`src/rtl/coin_wait_timer_if.sv`:
```
// Signal bundle between the input-decode logic, the coin wait timer and the change/return controller.
// The master drives the activity/control strobes; the slave (the timer) drives the status outputs.
interface coin_wait_timer_if #(
  parameter int NUM_COINS = 3,
  parameter int NUM_ITEMS = 4,
  parameter int TIME_W    = 32
);
  logic [NUM_COINS-1:0] i_input_coin;
  logic [NUM_ITEMS-1:0] i_select_item;
  logic                 i_hold;
  logic                 i_clear;
  logic [TIME_W-1:0]    wait_time;
  logic                 o_active;
  logic                 o_timeout;
  logic                 o_expired;

  modport master (
    output i_input_coin, i_select_item, i_hold, i_clear,
    input  wait_time, o_active, o_timeout, o_expired
  );

  modport slave (
    input  i_input_coin, i_select_item, i_hold, i_clear,
    output wait_time, o_active, o_timeout, o_expired
  );
endinterface

```
`src/rtl/coin_wait_timer.sv`:
```
// Coin-return wait timer: reloads on any coin/item activity, counts down once per clock,
// and reports expiry as a one-cycle pulse plus a sticky flag until acknowledged.
module coin_wait_timer #(
  parameter int              NUM_COINS = 3,
  parameter int              NUM_ITEMS = 4,
  parameter int              TIME_W    = 32,
  parameter longint unsigned WAIT_TIME = 100
) (
  input logic              clk,
  input logic              reset_n,
  coin_wait_timer_if.slave bus
);
  localparam logic [TIME_W-1:0] RELOAD = TIME_W'(WAIT_TIME);
  localparam logic [TIME_W-1:0] ONE    = TIME_W'(1);
  localparam logic [TIME_W-1:0] ZERO   = TIME_W'(0);

  typedef enum logic [1:0] {
    IDLE     = 2'd0,
    COUNTING = 2'd1,
    EXPIRED  = 2'd2
  } state_t;

  state_t               state_r, state_nxt_s;
  logic [TIME_W-1:0]    wait_time_r, wait_time_nxt_s;
  logic                 active_r, timeout_r, expired_r;
  logic                 timeout_nxt_s, expired_nxt_s;
  logic [NUM_COINS-1:0] coin_s;
  logic [NUM_ITEMS-1:0] item_s;
  logic                 act_s;

  assign coin_s = bus.i_input_coin;
  assign item_s = bus.i_select_item;
  assign act_s  = (|coin_s) | (|item_s);

  // Next-state and next-output logic; activity outranks clear, clear outranks hold.
  always_comb begin
    state_nxt_s     = state_r;
    wait_time_nxt_s = wait_time_r;
    timeout_nxt_s   = 1'b0;
    expired_nxt_s   = expired_r;
    if (act_s) begin
      state_nxt_s     = COUNTING;
      wait_time_nxt_s = RELOAD;
      expired_nxt_s   = 1'b0;
    end else begin
      case (state_r)
        IDLE: begin
          wait_time_nxt_s = RELOAD;
          expired_nxt_s   = 1'b0;
        end
        COUNTING: begin
          if (bus.i_hold) begin
            wait_time_nxt_s = wait_time_r;
          end else if (wait_time_r <= ONE) begin
            // Also catches a zero count so the counter can never wrap.
            wait_time_nxt_s = ZERO;
            state_nxt_s     = EXPIRED;
            timeout_nxt_s   = 1'b1;
            expired_nxt_s   = 1'b1;
          end else begin
            wait_time_nxt_s = wait_time_r - ONE;
          end
        end
        EXPIRED: begin
          if (bus.i_clear) begin
            state_nxt_s     = IDLE;
            wait_time_nxt_s = RELOAD;
            expired_nxt_s   = 1'b0;
          end else begin
            wait_time_nxt_s = ZERO;
            expired_nxt_s   = 1'b1;
          end
        end
        default: begin
          state_nxt_s     = IDLE;
          wait_time_nxt_s = RELOAD;
          expired_nxt_s   = 1'b0;
        end
      endcase
    end
  end

  // State and registered outputs with synchronous active-low reset.
  always_ff @(posedge clk) begin
    if (!reset_n) begin
      state_r     <= IDLE;
      wait_time_r <= RELOAD;
      active_r    <= 1'b0;
      timeout_r   <= 1'b0;
      expired_r   <= 1'b0;
    end else begin
      state_r     <= state_nxt_s;
      wait_time_r <= wait_time_nxt_s;
      active_r    <= (state_nxt_s == COUNTING);
      timeout_r   <= timeout_nxt_s;
      expired_r   <= expired_nxt_s;
    end
  end

  assign bus.wait_time = wait_time_r;
  assign bus.o_active  = active_r;
  assign bus.o_timeout = timeout_r;
  assign bus.o_expired = expired_r;
endmodule
```
`src/flat_wrapper.sv`:
```
// flat-port wrapper written by rule: the top's interface ports become plain ports
module coin_wait_timer_flat 
#(
  parameter int              NUM_COINS = 3,
  parameter int              NUM_ITEMS = 4,
  parameter int              TIME_W    = 32,
  parameter longint unsigned WAIT_TIME = 100
)
  (clk, reset_n, bus_i_input_coin, bus_i_select_item, bus_i_hold, bus_i_clear, bus_wait_time, bus_o_active, bus_o_timeout, bus_o_expired);
  coin_wait_timer_if #(.NUM_COINS(NUM_COINS), .NUM_ITEMS(NUM_ITEMS), .TIME_W(TIME_W)) bus_i ();
  input logic clk;
  input logic reset_n;
  input wire logic [$bits(bus_i.i_input_coin)-1:0] bus_i_input_coin;
  input wire logic [$bits(bus_i.i_select_item)-1:0] bus_i_select_item;
  input wire logic [$bits(bus_i.i_hold)-1:0] bus_i_hold;
  input wire logic [$bits(bus_i.i_clear)-1:0] bus_i_clear;
  output wire logic [$bits(bus_i.wait_time)-1:0] bus_wait_time;
  output wire logic [$bits(bus_i.o_active)-1:0] bus_o_active;
  output wire logic [$bits(bus_i.o_timeout)-1:0] bus_o_timeout;
  output wire logic [$bits(bus_i.o_expired)-1:0] bus_o_expired;
  assign bus_i.i_input_coin = bus_i_input_coin;
  assign bus_i.i_select_item = bus_i_select_item;
  assign bus_i.i_hold = bus_i_hold;
  assign bus_i.i_clear = bus_i_clear;
  assign bus_wait_time = bus_i.wait_time;
  assign bus_o_active = bus_i.o_active;
  assign bus_o_timeout = bus_i.o_timeout;
  assign bus_o_expired = bus_i.o_expired;
  coin_wait_timer #(.NUM_COINS(NUM_COINS), .NUM_ITEMS(NUM_ITEMS), .TIME_W(TIME_W), .WAIT_TIME(WAIT_TIME)) u_core (.clk(clk), .reset_n(reset_n), .bus(bus_i));
endmodule
```
`config.mk`:
```
export PLATFORM = ihp-sg13g2
export DESIGN_NAME = coin_wait_timer_flat
export DESIGN_NICKNAME = d
export VERILOG_FILES = /design/src/rtl/coin_wait_timer_if.sv /design/src/rtl/coin_wait_timer.sv /design/src/flat_wrapper.sv
export SDC_FILE = /design/constraint.sdc
export NUM_CORES = 1
export LEC_CHECK = 0
export ABC_CLOCK_PERIOD_IN_PS = 1420
export BUFFER_PORTS_ARGS = -buffer_cell sg13g2_buf_4
export CAP_MARGIN = 10
export CORE_ASPECT_RATIO = 1.75
export CORE_MARGIN = 20
export CORE_UTILIZATION = 49
export CTS_BUF_LIST = sg13g2_buf_8
export DETAILED_ROUTE_END_ITERATION = 16
export HOLD_SLACK_MARGIN = 0.1
export PLACE_DENSITY = 0.71
export SYNTH_ARGS = -nofsm -noshare
export SYNTH_HDL_FRONTEND = slang
export SYNTH_SLANG_ARGS = --single-unit
```
`constraint.sdc`:
```
create_clock -name clk -period 1.42 [get_ports clk]
set_input_delay 0.071 -clock clk [delete_from_list [all_inputs] [get_ports clk]]
set_output_delay 0.071 -clock clk [all_outputs]
set_load 0.005 [all_outputs]
```
==> summary.md, run 1 <==
| Metric | Value |
|---|---|
| Status | `finished clean` |
| CTS tree | `done` |
| H-tree depth | `3` |
| Worst min path class | `in2reg` |
| RSZ-0062 raised after global routing | `false` |
| Commonest non-fill, non-tap cell in the layout | `buf_4` |
| Setup TNS | `0 ns` |
| Post-layout nets | `317` |
| Max-Cap Viols | `0` |
| I/O Pins | `46` |
| Pins over their fanout limit | `0` |
| Routed wire length | `6660 um` |
| Die height | `153 um` |
| Metal4 wire length | `49 um` |
| PwrDens | `451 nW/um2` |
| Core Box Area | `7050 um2` |
| Syn Area/Cell | `18.5 um2` |
| CP Max Fanout | `7` |
| Syn-to-layout area delta | `33.6%` |
| CTS Sinks | `36` |
| Layout fillers | `371` |
| Crit path time final | `1.35 ns` |
| CTS root buf | `buf_8` |
| Post-Place Worst Slack | `0.0750 ns` |
| Grt ovf | `0` |
| Residual DRC count | `0` |
| Synth Warn # | `1` |
| Final setup vio count | `0` |
| Most frequent cells in the layout | `buf_4 (47), dfrbpq_1 (36), tiehi (36)` |
| Worst-Margin Slew | `0.254 ns` |
| Crit path DAT | `1.40 ns` |
| WL Metal2 | `4200 um` |
| Vias in the first global route | `1633` |
| Crit start category | `register` |
| Mapped Cells | `194` |
| Wirelength per Cell | `21.6 um` |
| Post-Syn Area | `3580 um2` |
| Routed wl Metal3 | `2420 um` |
| Residual antenna-violating net count after detailed routing | `0` |
| Placed cell area | `4490 um2` |
| Full die area | `16000 um2` |
| Distinct cell type count after synthesis | `33` |
| Slew HR | `0.899` |
| Hold WS | `0.112 ns` |
| Cell Rows | `29` |
| Final hold violations | `0` |
| Total track usage | `0.0625` |
| First DRT Iteration DRCs | `57` |
| First drt pass iteration count | `4` |
| CP required | `1.47 ns` |
| Global-route wire length before repair | `10500 um` |
| Crit Path Category | `reg2reg` |
| Worst setup EP type | `register` |
| # diodes | `0` |
| N_taps | `0` |
| Vias/cell | `5.07` |
| Setup ws final | `0.0740 ns` |
| FMAX | `0.743 GHz` |
| Tcrit/Tclk final | `0.948` |
| Initial antenna violation count | `0` |
| Multi-input combinational cell area | `1610 um2` |
| Max Buffers Root-to-Sink | `2` |
| Clock-pin slew on the worst setup and hold paths | `0.03 ns` |
| Routed via count | `1561` |
| Final instance area | `4790 um2` |
| Max-slew violations | `0` |
| Clk_skew | `0.00289 ns` |
| CTS Buf Count | `9` |
| Proportion of layout cells with a drive suffix above 1 | `0.305` |
| FF+latch count, synth | `36` |
| P_leak | `165 nW` |
| Worst skew pair latency | `0.17 ns` |
| Chip Width | `105 um` |
| Peak VDD IR | `4.39 mV` |
| Starting Density | `0.508` |
| Register area share after synthesis | `0.492` |
| Pin count of the biggest net entering global routing | `9` |
| Final GP Congestion | `0.493` |
| Final Core Density | `0.679` |
| PortBufs | `45` |
| Post-DP HPWL | `5380 um` |
| Flip-flop and latch area | `1760 um2` |
-- sequential cells by signal, indices dropped and copies added, names as in the netlist --
signal / count
u_core.bus.wait_time: 32
u_core.state_r: 2
u_core.bus.o_expired: 1
u_core.bus.o_timeout: 1
-- what timing repair did --
action / in CTS / in global routing
endpoints found under the hold margin: 2 / 0
endpoints found under the setup margin: 0 / 9
setup buffers: 0 / 3
resized for setup: 0 / 1
hold buffers: 2 / 0
-- critical path, cell delays in order, from the launching register on --
cell and delay, ns:
dfrbpq_1 0.21, nor4_2 0.18, nand3_1 0.21, buf_1 0.17
nor4_1 0.25, xnor2_1 0.15, nor2_2 0.05
-- cell type report --
class | count | area share
sequential | 36 | 0.368
clock buffer | 9 | 0.0444
clock inverter | 4 | 0.00455
multi-input combinational | 146 | 0.336
inverter | 4 | 0.00455
tie | 36 | 0.0546
timing repair buffer | 73 | 0.188
-- synth_stat cells --
master     n  area, um2
xnor2_1   15        218
nand2_1    9       65.3
buf_4      1       14.5
tiehi      1       7.26
o21ai_1    9       81.6
and2_1     2       18.1
inv_1      4       21.8
nand3_1   10       90.7
a21oi_2    2       29.0
or3_1      1       12.7
or3_2      1       14.5
nand2b_2   1       14.5
a21o_1     2       25.4
nor4_2     6        131
dfrbpq_1  36       1760
a21oi_1    9       81.6
or2_2      1       10.9
xor2_1     6       87.1
nand2b_1   3       27.2
nor3_2     1       16.3
buf_8      3       70.8
nand3b_1   1       12.7
nor2_2    19        207
or2_1     10       90.7
nand4_1    1       10.9
nor2_1     8       58.1
buf_16     2       90.7
nor4_1     8       87.1
nor2b_1    2       18.1
nor3_1    15        136
or4_2      1       16.3
or4_1      3       43.5
buf_2      1       9.07
-- kinds of logic after synthesis --
group                     Yosys count  synth area share
and+or+nand+nor                   103             0.302
DFF                                36             0.492
AOI/OAI and AO/OA                  22            0.0608
xor gates and xnor gates           21            0.0851
buffers and inverters              11            0.0578
other                               1           0.00203
-- through the flow --
step                power (mW)  instances
finish                    2.16        308
global route              2.22        308
CTS                       2.18        305
detailed placement        1.42        290
global placement          1.42        290
floorplan                 1.40        229
-- routing by layer --
metal | up-vias | global-route usage | share of wire
Metal5 | - | 0 | 0
Metal4 | 0 | 0 | 0.0074
Metal3 | 10 | 0.0782 | 0.36
Metal2 | 659 | 0.186 | 0.63
Metal1 | 892 | - | -
-- power by group --
group	internal (mW)	switching, mW
clock	0.473	0.276
combinational	0.0228	0.0243
sequential	1.36	0.00129
-- worst paths after layout --
path / slack, ns / cells past startpoint / to / from
worst max-delay path: 0.07 / 6 / u_core.bus.wait_time[26]$_SDFFE_PP0P_ / u_core.bus.wait_time[19]$_SDFFE_PP0P_
worst min-delay path: 0.11 / 3 / u_core.bus.wait_time[0]$_SDFFE_PP0P_ / bus_i_hold
worst max register to register: 0.07 / 6 / u_core.bus.wait_time[26]$_SDFFE_PP0P_ / u_core.bus.wait_time[19]$_SDFFE_PP0P_
worst min register to register: 0.29 / 2 / u_core.bus.wait_time[31]$_SDFFE_PP0P_ / u_core.bus.wait_time[31]$_SDFFE_PP0P_
(Power assumes the default switching activity.)
==> run 2, diff against run 1 <==
- ABC_CLOCK_PERIOD_IN_PS: 1420 -> 1400
- PLACE_DENSITY: 0.71 -> 0.74
- clock period: 1.42 -> 1.4 ns (I/O delays scaled with it)
==> summary.md, run 2 (synthesis results as in run 1) <==
| Metric | Value |
|---|---|
| Status | `finished clean` |
| Hold path cells | `3 (unchanged)` |
| Peak VDD IR | `2.49 mV (-43%)` |
| Worst setup EP type | `register` |
| Final instance area | `4780 um2 (-0.15%)` |
| Routed via count | `1621 (+3.8%)` |
| GRT busiest layer | `Metal2` |
| Chip Width | `105 um (unchanged)` |
| FMAX | `0.773 GHz (+4.1%)` |
| R2R cell count | `6 (unchanged)` |
| Residual DRC count | `0 (unchanged)` |
| Pins over their fanout limit | `0 (unchanged)` |
| Pin count of the biggest net entering global routing | `9 (unchanged)` |
| Crit Path Category | `reg2reg` |
| PwrDens | `459 nW/um2 (+1.7%)` |
| First drt pass iteration count | `4 (unchanged)` |
| Final GP Congestion | `0.503 (+2.2%)` |
| Crit path cell chain | `nor4_2 > nand3_1 > buf_1 > or4_1 > or2_1 > o21ai_1` |
| Final setup vio count | `0 (unchanged)` |
| Worst skew pair latency | `0.17 ns (about the same)` |
| Crit path DAT | `1.33 ns (-0.07 ns)` |
| Slowest cell on crit path | `or4_1` |
| CTS tree | `done` |
| Post-layout nets | `316 (-0.32%)` |
| Metal4 usage | `0.000608 (+0.000608)` |
| GR Util Metal3 | `0.0782 (unchanged)` |
| R2r setup slk | `0.11 ns (+0.03 ns)` |
| CTS Sinks | `36 (unchanged)` |
| Full die area | `16000 um2 (unchanged)` |
| Starting Density | `0.508 (unchanged)` |
| Proportion of layout cells with a drive suffix above 1 | `0.309 (+0.00425)` |
| Crit start category | `register` |
| Worst R2R End | `u_core.bus.wait_time[27]$_SDFFE_PP0P_` |
| CTS Buf Count | `9 (unchanged)` |
| Max reg flops | `32 (unchanged)` |
| Worst min path class | `in2reg` |
| Grt ovf | `0 (unchanged)` |
| CP required | `1.44 ns (-0.03 ns)` |
| Crit path time final | `1.29 ns (-0.0528 ns)` |
| Slew HR | `0.898 (about the same)` |
| CP startpoint | `u_core.bus.wait_time[19]$_SDFFE_PP0P_` |
| Vias/cell | `5.28 (+4.2%)` |
| RSZ-0062 raised after global routing | `false` |
| I/O Pins | `46 (unchanged)` |
| Die height | `153 um (unchanged)` |
| CTS root buf | `buf_8` |
| Tcrit/Tclk final | `0.924 (-0.0242)` |
| Initial antenna violation count | `0 (unchanged)` |
| Min-Delay Endpoint | `u_core.bus.wait_time[0]$_SDFFE_PP0P_` |
| Max-Cap Viols | `0 (unchanged)` |
| PortBufs | `45 (unchanged)` |
| First DRT Iteration DRCs | `63 (+11%)` |
| Post-DP HPWL | `5340 um (-0.71%)` |
| Residual antenna-violating net count after detailed routing | `0 (unchanged)` |
| CP Max Fanout | `8 (+1)` |
| Clk_skew | `0.00362 ns (+0.000733 ns)` |
| Setup TNS | `0 ns (unchanged)` |
| Worst-Margin Slew | `0.256 ns (+0.00217 ns)` |
| Hold Crit Start | `bus_i_hold` |
| # diodes | `0 (unchanged)` |
| Max-slew violations | `0 (unchanged)` |
| Final hold violations | `0 (unchanged)` |
| Wirelength per Cell | `21.9 um (+1.4%)` |
| Metal2 track demand over resource | `0.181 (-0.00456)` |
| Worst r2r src | `u_core.bus.wait_time[19]$_SDFFE_PP0P_` |
| Clock-pin slew on the worst setup and hold paths | `0.03 ns (about the same)` |
| Cell Rows | `29 (unchanged)` |
| Most frequent cells in the layout | `buf_4 (45), dfrbpq_1 (36), tiehi (36)` |
| Total track usage | `0.0617 (-0.000853)` |
| Syn-to-layout area delta | `33.4%` |
| Core Box Area | `7050 um2 (unchanged)` |
| Global-route wire length before repair | `10300 um (-2.2%)` |
| Max Buffers Root-to-Sink | `2 (unchanged)` |
| Commonest non-fill, non-tap cell in the layout | `buf_4` |
| N_taps | `0 (unchanged)` |
| P_leak | `170 nW (+2.8%)` |
| Max stage delay on crit path | `0.24 ns (about the same)` |
| Routed wire length | `6730 um (+1.1%)` |
| Vias in the first global route | `1619 (-0.86%)` |
| H-tree depth | `3 (unchanged)` |
| Placed cell area | `4490 um2 (about the same)` |
| Layout fillers | `362 (-2.4%)` |
## run 2: cell count changes in the layout (fill, tap and decap cells not counted)
cell           change
buf_4              -2
nor4_2             +1
buf_1              +1
nor3_2             +2
nor4_1             -1
nand2_2            -1
nor3_1             -2
dlygate4sd3_1      -1
nand2_1            +1
buf_2              +1
## run 2: layer usage
metal / share of wire / wire (um) / up-vias
Metal3: 0.37 / 2520 / 30
Metal4: 0.029 / 198 / 0
Metal1: - / - / 889
Metal5: 0 / 0 / -
Metal2: 0.60 / 4020 / 702
## run 2: final cells by class
type                            instances  area (um2)  area share
Timing Repair Buffer                   72         869       0.182
Multi-Input combinational cell        146        1630       0.341
Sequential cell                        36        1760       0.369
Tie cell                               36         261      0.0547
Clock buffer                            9         212      0.0444
Inverter                                4        21.8     0.00456
Clock inverter                          4        21.8     0.00456
## run 2: where the power goes
group	total, mW	internal (mW)	switching [mW]
clock network	0.764	0.480	0.284
registers	1.38	1.38	0.00129
logic	0.0470	0.0220	0.0249
total	2.19	1.88	0.310
## run 2: critical path, delay by kind of cell (launching register included)
kind / cells / cell delay, ns
and+or+nand+nor: 4 / 0.69
DFF: 1 / 0.21
AOI/OAI and AO/OA: 1 / 0.08
buffers and inverters: 1 / 0.18
## run 2: repair_timing
action                     in CTS  in global routing
hold buffers                    1                  0
hold endpoints to repair        1                  0
setup endpoints to repair       0                  9
gates resized for setup         0                  4
setup buffers                   0                  2
## run 2: worst max path at each step
| stage | to | slack, ns | cells after the start |
|---|---|---|---|
| finish | u_core.bus.wait_time[27]$_SDFFE_PP0P_ | 0.11 | 6 |
| global route | u_core.bus.wait_time[14]$_SDFFE_PP0P_ | 0.0005 | 8 |
| CTS | u_core.bus.wait_time[21]$_SDFFE_PP0P_ | 0.05 | 7 |
| detailed placement | u_core.bus.wait_time[21]$_SDFFE_PP0P_ | 0.06 | 7 |
| global placement | u_core.bus.wait_time[28]$_SDFFE_PP0P_ | 0.06 | 7 |
| floorplan | u_core.bus.wait_time[23]$_SDFFE_PP0P_ | 0.17 | 8 |
## run 2: per-stage QoR
stage	hold WS [ns]	power [mW]	instances	utilization	setup WS, ns
after floorplan	0.159	1.42	229	-	0.172
after global placement	0.228	1.44	291	0.636	0.0633
after detailed placement	0.234	1.44	291	0.636	0.0644
after CTS	0.103	2.20	305	0.672	0.0546
after global routing	0.109	2.25	307	0.678	0.000524
final	0.111	2.19	307	0.678	0.107
==> run 3, diff against run 2 <==
==> constraint.sdc (replaced) <==
create_clock -name clk -period 1.4 [get_ports clk]
set_input_delay 0 -clock clk [delete_from_list [all_inputs] [get_ports clk]]
set_output_delay 0 -clock clk [all_outputs]
set_load 0.005 [all_outputs]
==> summary.md, run 3 (synthesis results as in run 1) <==
| Metric | Value |
|---|---|
| Crit Path Category | `reg2reg` |
| Most frequent cells in the layout | `buf_4 (45), dfrbpq_1 (36), tiehi (36)` |
| P_leak | `168 nW (-1.4%)` |
| Vias/cell | `5.26 (-0.36%)` |
| Crit path time final | `1.29 ns (+0.000150 ns)` |
| Max-slew violations | `0 (unchanged)` |
| Pin count of the biggest net entering global routing | `9 (unchanged)` |
| RSZ-0062 raised after global routing | `false` |
| PwrDens | `455 nW/um2 (-0.76%)` |
| Final setup vio count | `0 (unchanged)` |
| Routed wire length | `6820 um (+1.3%)` |
| Core Box Area | `7050 um2 (unchanged)` |
| Global-route wire length before repair | `10400 um (+1.0%)` |
| Initial antenna violation count | `0 (unchanged)` |
| Hold path cells | `4 (+1)` |
| Worst setup EP type | `register` |
| R2R cell count | `6 (unchanged)` |
| Overall Power | `2.20 mW (+0.26%)` |
| Post-DP HPWL | `5340 um (unchanged)` |
| CTS root buf | `buf_8` |
| First DRT Iteration DRCs | `72 (+14%)` |
| Max-Cap Viols | `0 (unchanged)` |
| Syn-to-layout area delta | `34.8%` |
| H-tree depth | `3 (unchanged)` |
| Starting Density | `0.508 (unchanged)` |
| Max Buffers Root-to-Sink | `2 (unchanged)` |
| CTS Sinks | `36 (unchanged)` |
| Grt ovf | `0 (unchanged)` |
| Chip Width | `105 um (unchanged)` |
| Proportion of layout cells with a drive suffix above 1 | `0.306 (-0.00299)` |
| FMAX | `0.773 GHz (about the same)` |
| Final GP Congestion | `0.503 (unchanged)` |
| Worst min path class | `in2reg` |
| I/O Pins | `46 (unchanged)` |
| N_taps | `0 (unchanged)` |
| Clk_skew | `0.00344 ns (-0.000183 ns)` |
| Max reg flops | `32 (unchanged)` |
| Die height | `153 um (unchanged)` |
| Routed via count | `1631 (+0.62%)` |
| CTS Buf Count | `9 (unchanged)` |
| CP Max Fanout | `8 (unchanged)` |
| PortBufs | `45 (unchanged)` |
| Residual DRC count | `0 (unchanged)` |
| Pins over their fanout limit | `0 (unchanged)` |
| Worst r2r src | `u_core.bus.wait_time[19]$_SDFFE_PP0P_` |
| Tcrit/Tclk final | `0.924 (about the same)` |
| Wirelength per Cell | `22.0 um (+0.28%)` |
| Post-Place Worst Slack | `0.0644 ns (unchanged)` |
| Worst R2R End | `u_core.bus.wait_time[27]$_SDFFE_PP0P_` |
| Crit start category | `register` |
| Layout fillers | `360 (-0.55%)` |
| CP required | `1.44 ns (about the same)` |
| CTS tree | `done` |
| Post-layout nets | `319 (+0.95%)` |
| Worst skew pair latency | `0.17 ns (about the same)` |
| Vias in the first global route | `1631 (+0.74%)` |
| R2r setup slk | `0.11 ns (about the same)` |
| Setup ws final | `0.107 ns (-0.000150 ns)` |
| Slew HR | `0.898 (unchanged)` |
| Worst-Margin Slew | `0.256 ns (unchanged)` |
| Residual antenna-violating net count after detailed routing | `0 (unchanged)` |
| Total track usage | `0.0624 (+0.000787)` |
| Final hold violations | `0 (unchanged)` |
| Status | `finished clean` |
| Peak VDD IR | `2.49 mV (about the same)` |
| Final instance area | `4830 um2 (+1.0%)` |
| Commonest non-fill, non-tap cell in the layout | `buf_4` |
| Crit path DAT | `1.33 ns (about the same)` |
| Setup TNS | `0 ns (unchanged)` |
| # diodes | `0 (unchanged)` |
| Placed cell area | `4490 um2 (unchanged)` |
| Cell Rows | `29 (unchanged)` |
| Hold Crit Start | `bus_i_select_item[3]` |
| First drt pass iteration count | `4 (unchanged)` |
| Full die area | `16000 um2 (unchanged)` |
| Clock-pin slew on the worst setup and hold paths | `0.03 ns (about the same)` |
| Min-Delay Endpoint | `u_core.state_r[0]$_SDFF_PN0_` |
==> run 3: cell count changes in the layout (fill, tap and decap cells not counted) <==
cell | previous run | this run
dlygate4sd3_1 | 1 | 4
==> run 3: cell type report <==
class	instances	area (um2)	share of cell area
tie	36	261	0.0541
multi-input combinational	146	1630	0.337
inverter	4	21.8	0.00451
clock inverter	4	21.8	0.00451
timing repair buffer	75	918	0.190
sequential	36	1760	0.365
clock buffer	9	212	0.0440
==> run 3: worst max-delay path, stage by stage, from the launching register on <==
cell      delay [ns]
dfrbpq_1        0.21
nor4_2          0.18
nand3_1         0.16
buf_1           0.18
or4_1           0.24
or2_1           0.11
o21ai_1         0.08
==> run 3: per-layer routing <==
layer	up-vias	wire [um]	global-route usage
Metal5	-	0	0
Metal4	0	198	0.000608
Metal3	30	2540	0.0782
Metal2	707	4080	0.185
Metal1	894	-	-
==> run 3: worst max-delay path by stage <==
stage | from | slack (ns) | end | cells past startpoint
after floorplan | u_core.bus.wait_time[18]$_SDFFE_PP0P_ | 0.17 | u_core.bus.wait_time[23]$_SDFFE_PP0P_ | 8
after global placement | u_core.bus.wait_time[8]$_SDFFE_PP0P_ | 0.06 | u_core.bus.wait_time[28]$_SDFFE_PP0P_ | 7
after detailed placement | u_core.bus.wait_time[1]$_SDFFE_PP0P_ | 0.06 | u_core.bus.wait_time[21]$_SDFFE_PP0P_ | 7
after CTS | u_core.bus.wait_time[1]$_SDFFE_PP0P_ | 0.05 | u_core.bus.wait_time[21]$_SDFFE_PP0P_ | 7
after global routing | u_core.bus.wait_time[11]$_SDFFE_PP0P_ | 0.0005 | u_core.bus.wait_time[14]$_SDFFE_PP0P_ | 8
final | u_core.bus.wait_time[19]$_SDFFE_PP0P_ | 0.11 | u_core.bus.wait_time[27]$_SDFFE_PP0P_ | 6
==> run 3: what timing repair did <==
action,4_1_cts,5_1_grt
setup buffers,0,2
hold buffers,4,0
setup endpoints to repair,0,9
hold endpoints to repair,4,0
resized for setup,0,4
==> run 3: through the flow <==
| stage | util | instances | hold WS [ns] |
|---|---|---|---|
| after floorplan | - | 229 | 0.0895 |
| after global placement | 0.636 | 291 | 0.158 |
| after detailed placement | 0.636 | 291 | 0.164 |
| after CTS | 0.679 | 308 | 0.122 |
| after global routing | 0.685 | 310 | 0.146 |
| final | 0.685 | 310 | 0.132 |
==> run 3: report_power, final <==
group	internal, mW	switching (mW)
clock	0.480	0.284
sequential	1.38	0.00134
combinational	0.0265	0.0259
total	1.89	0.312
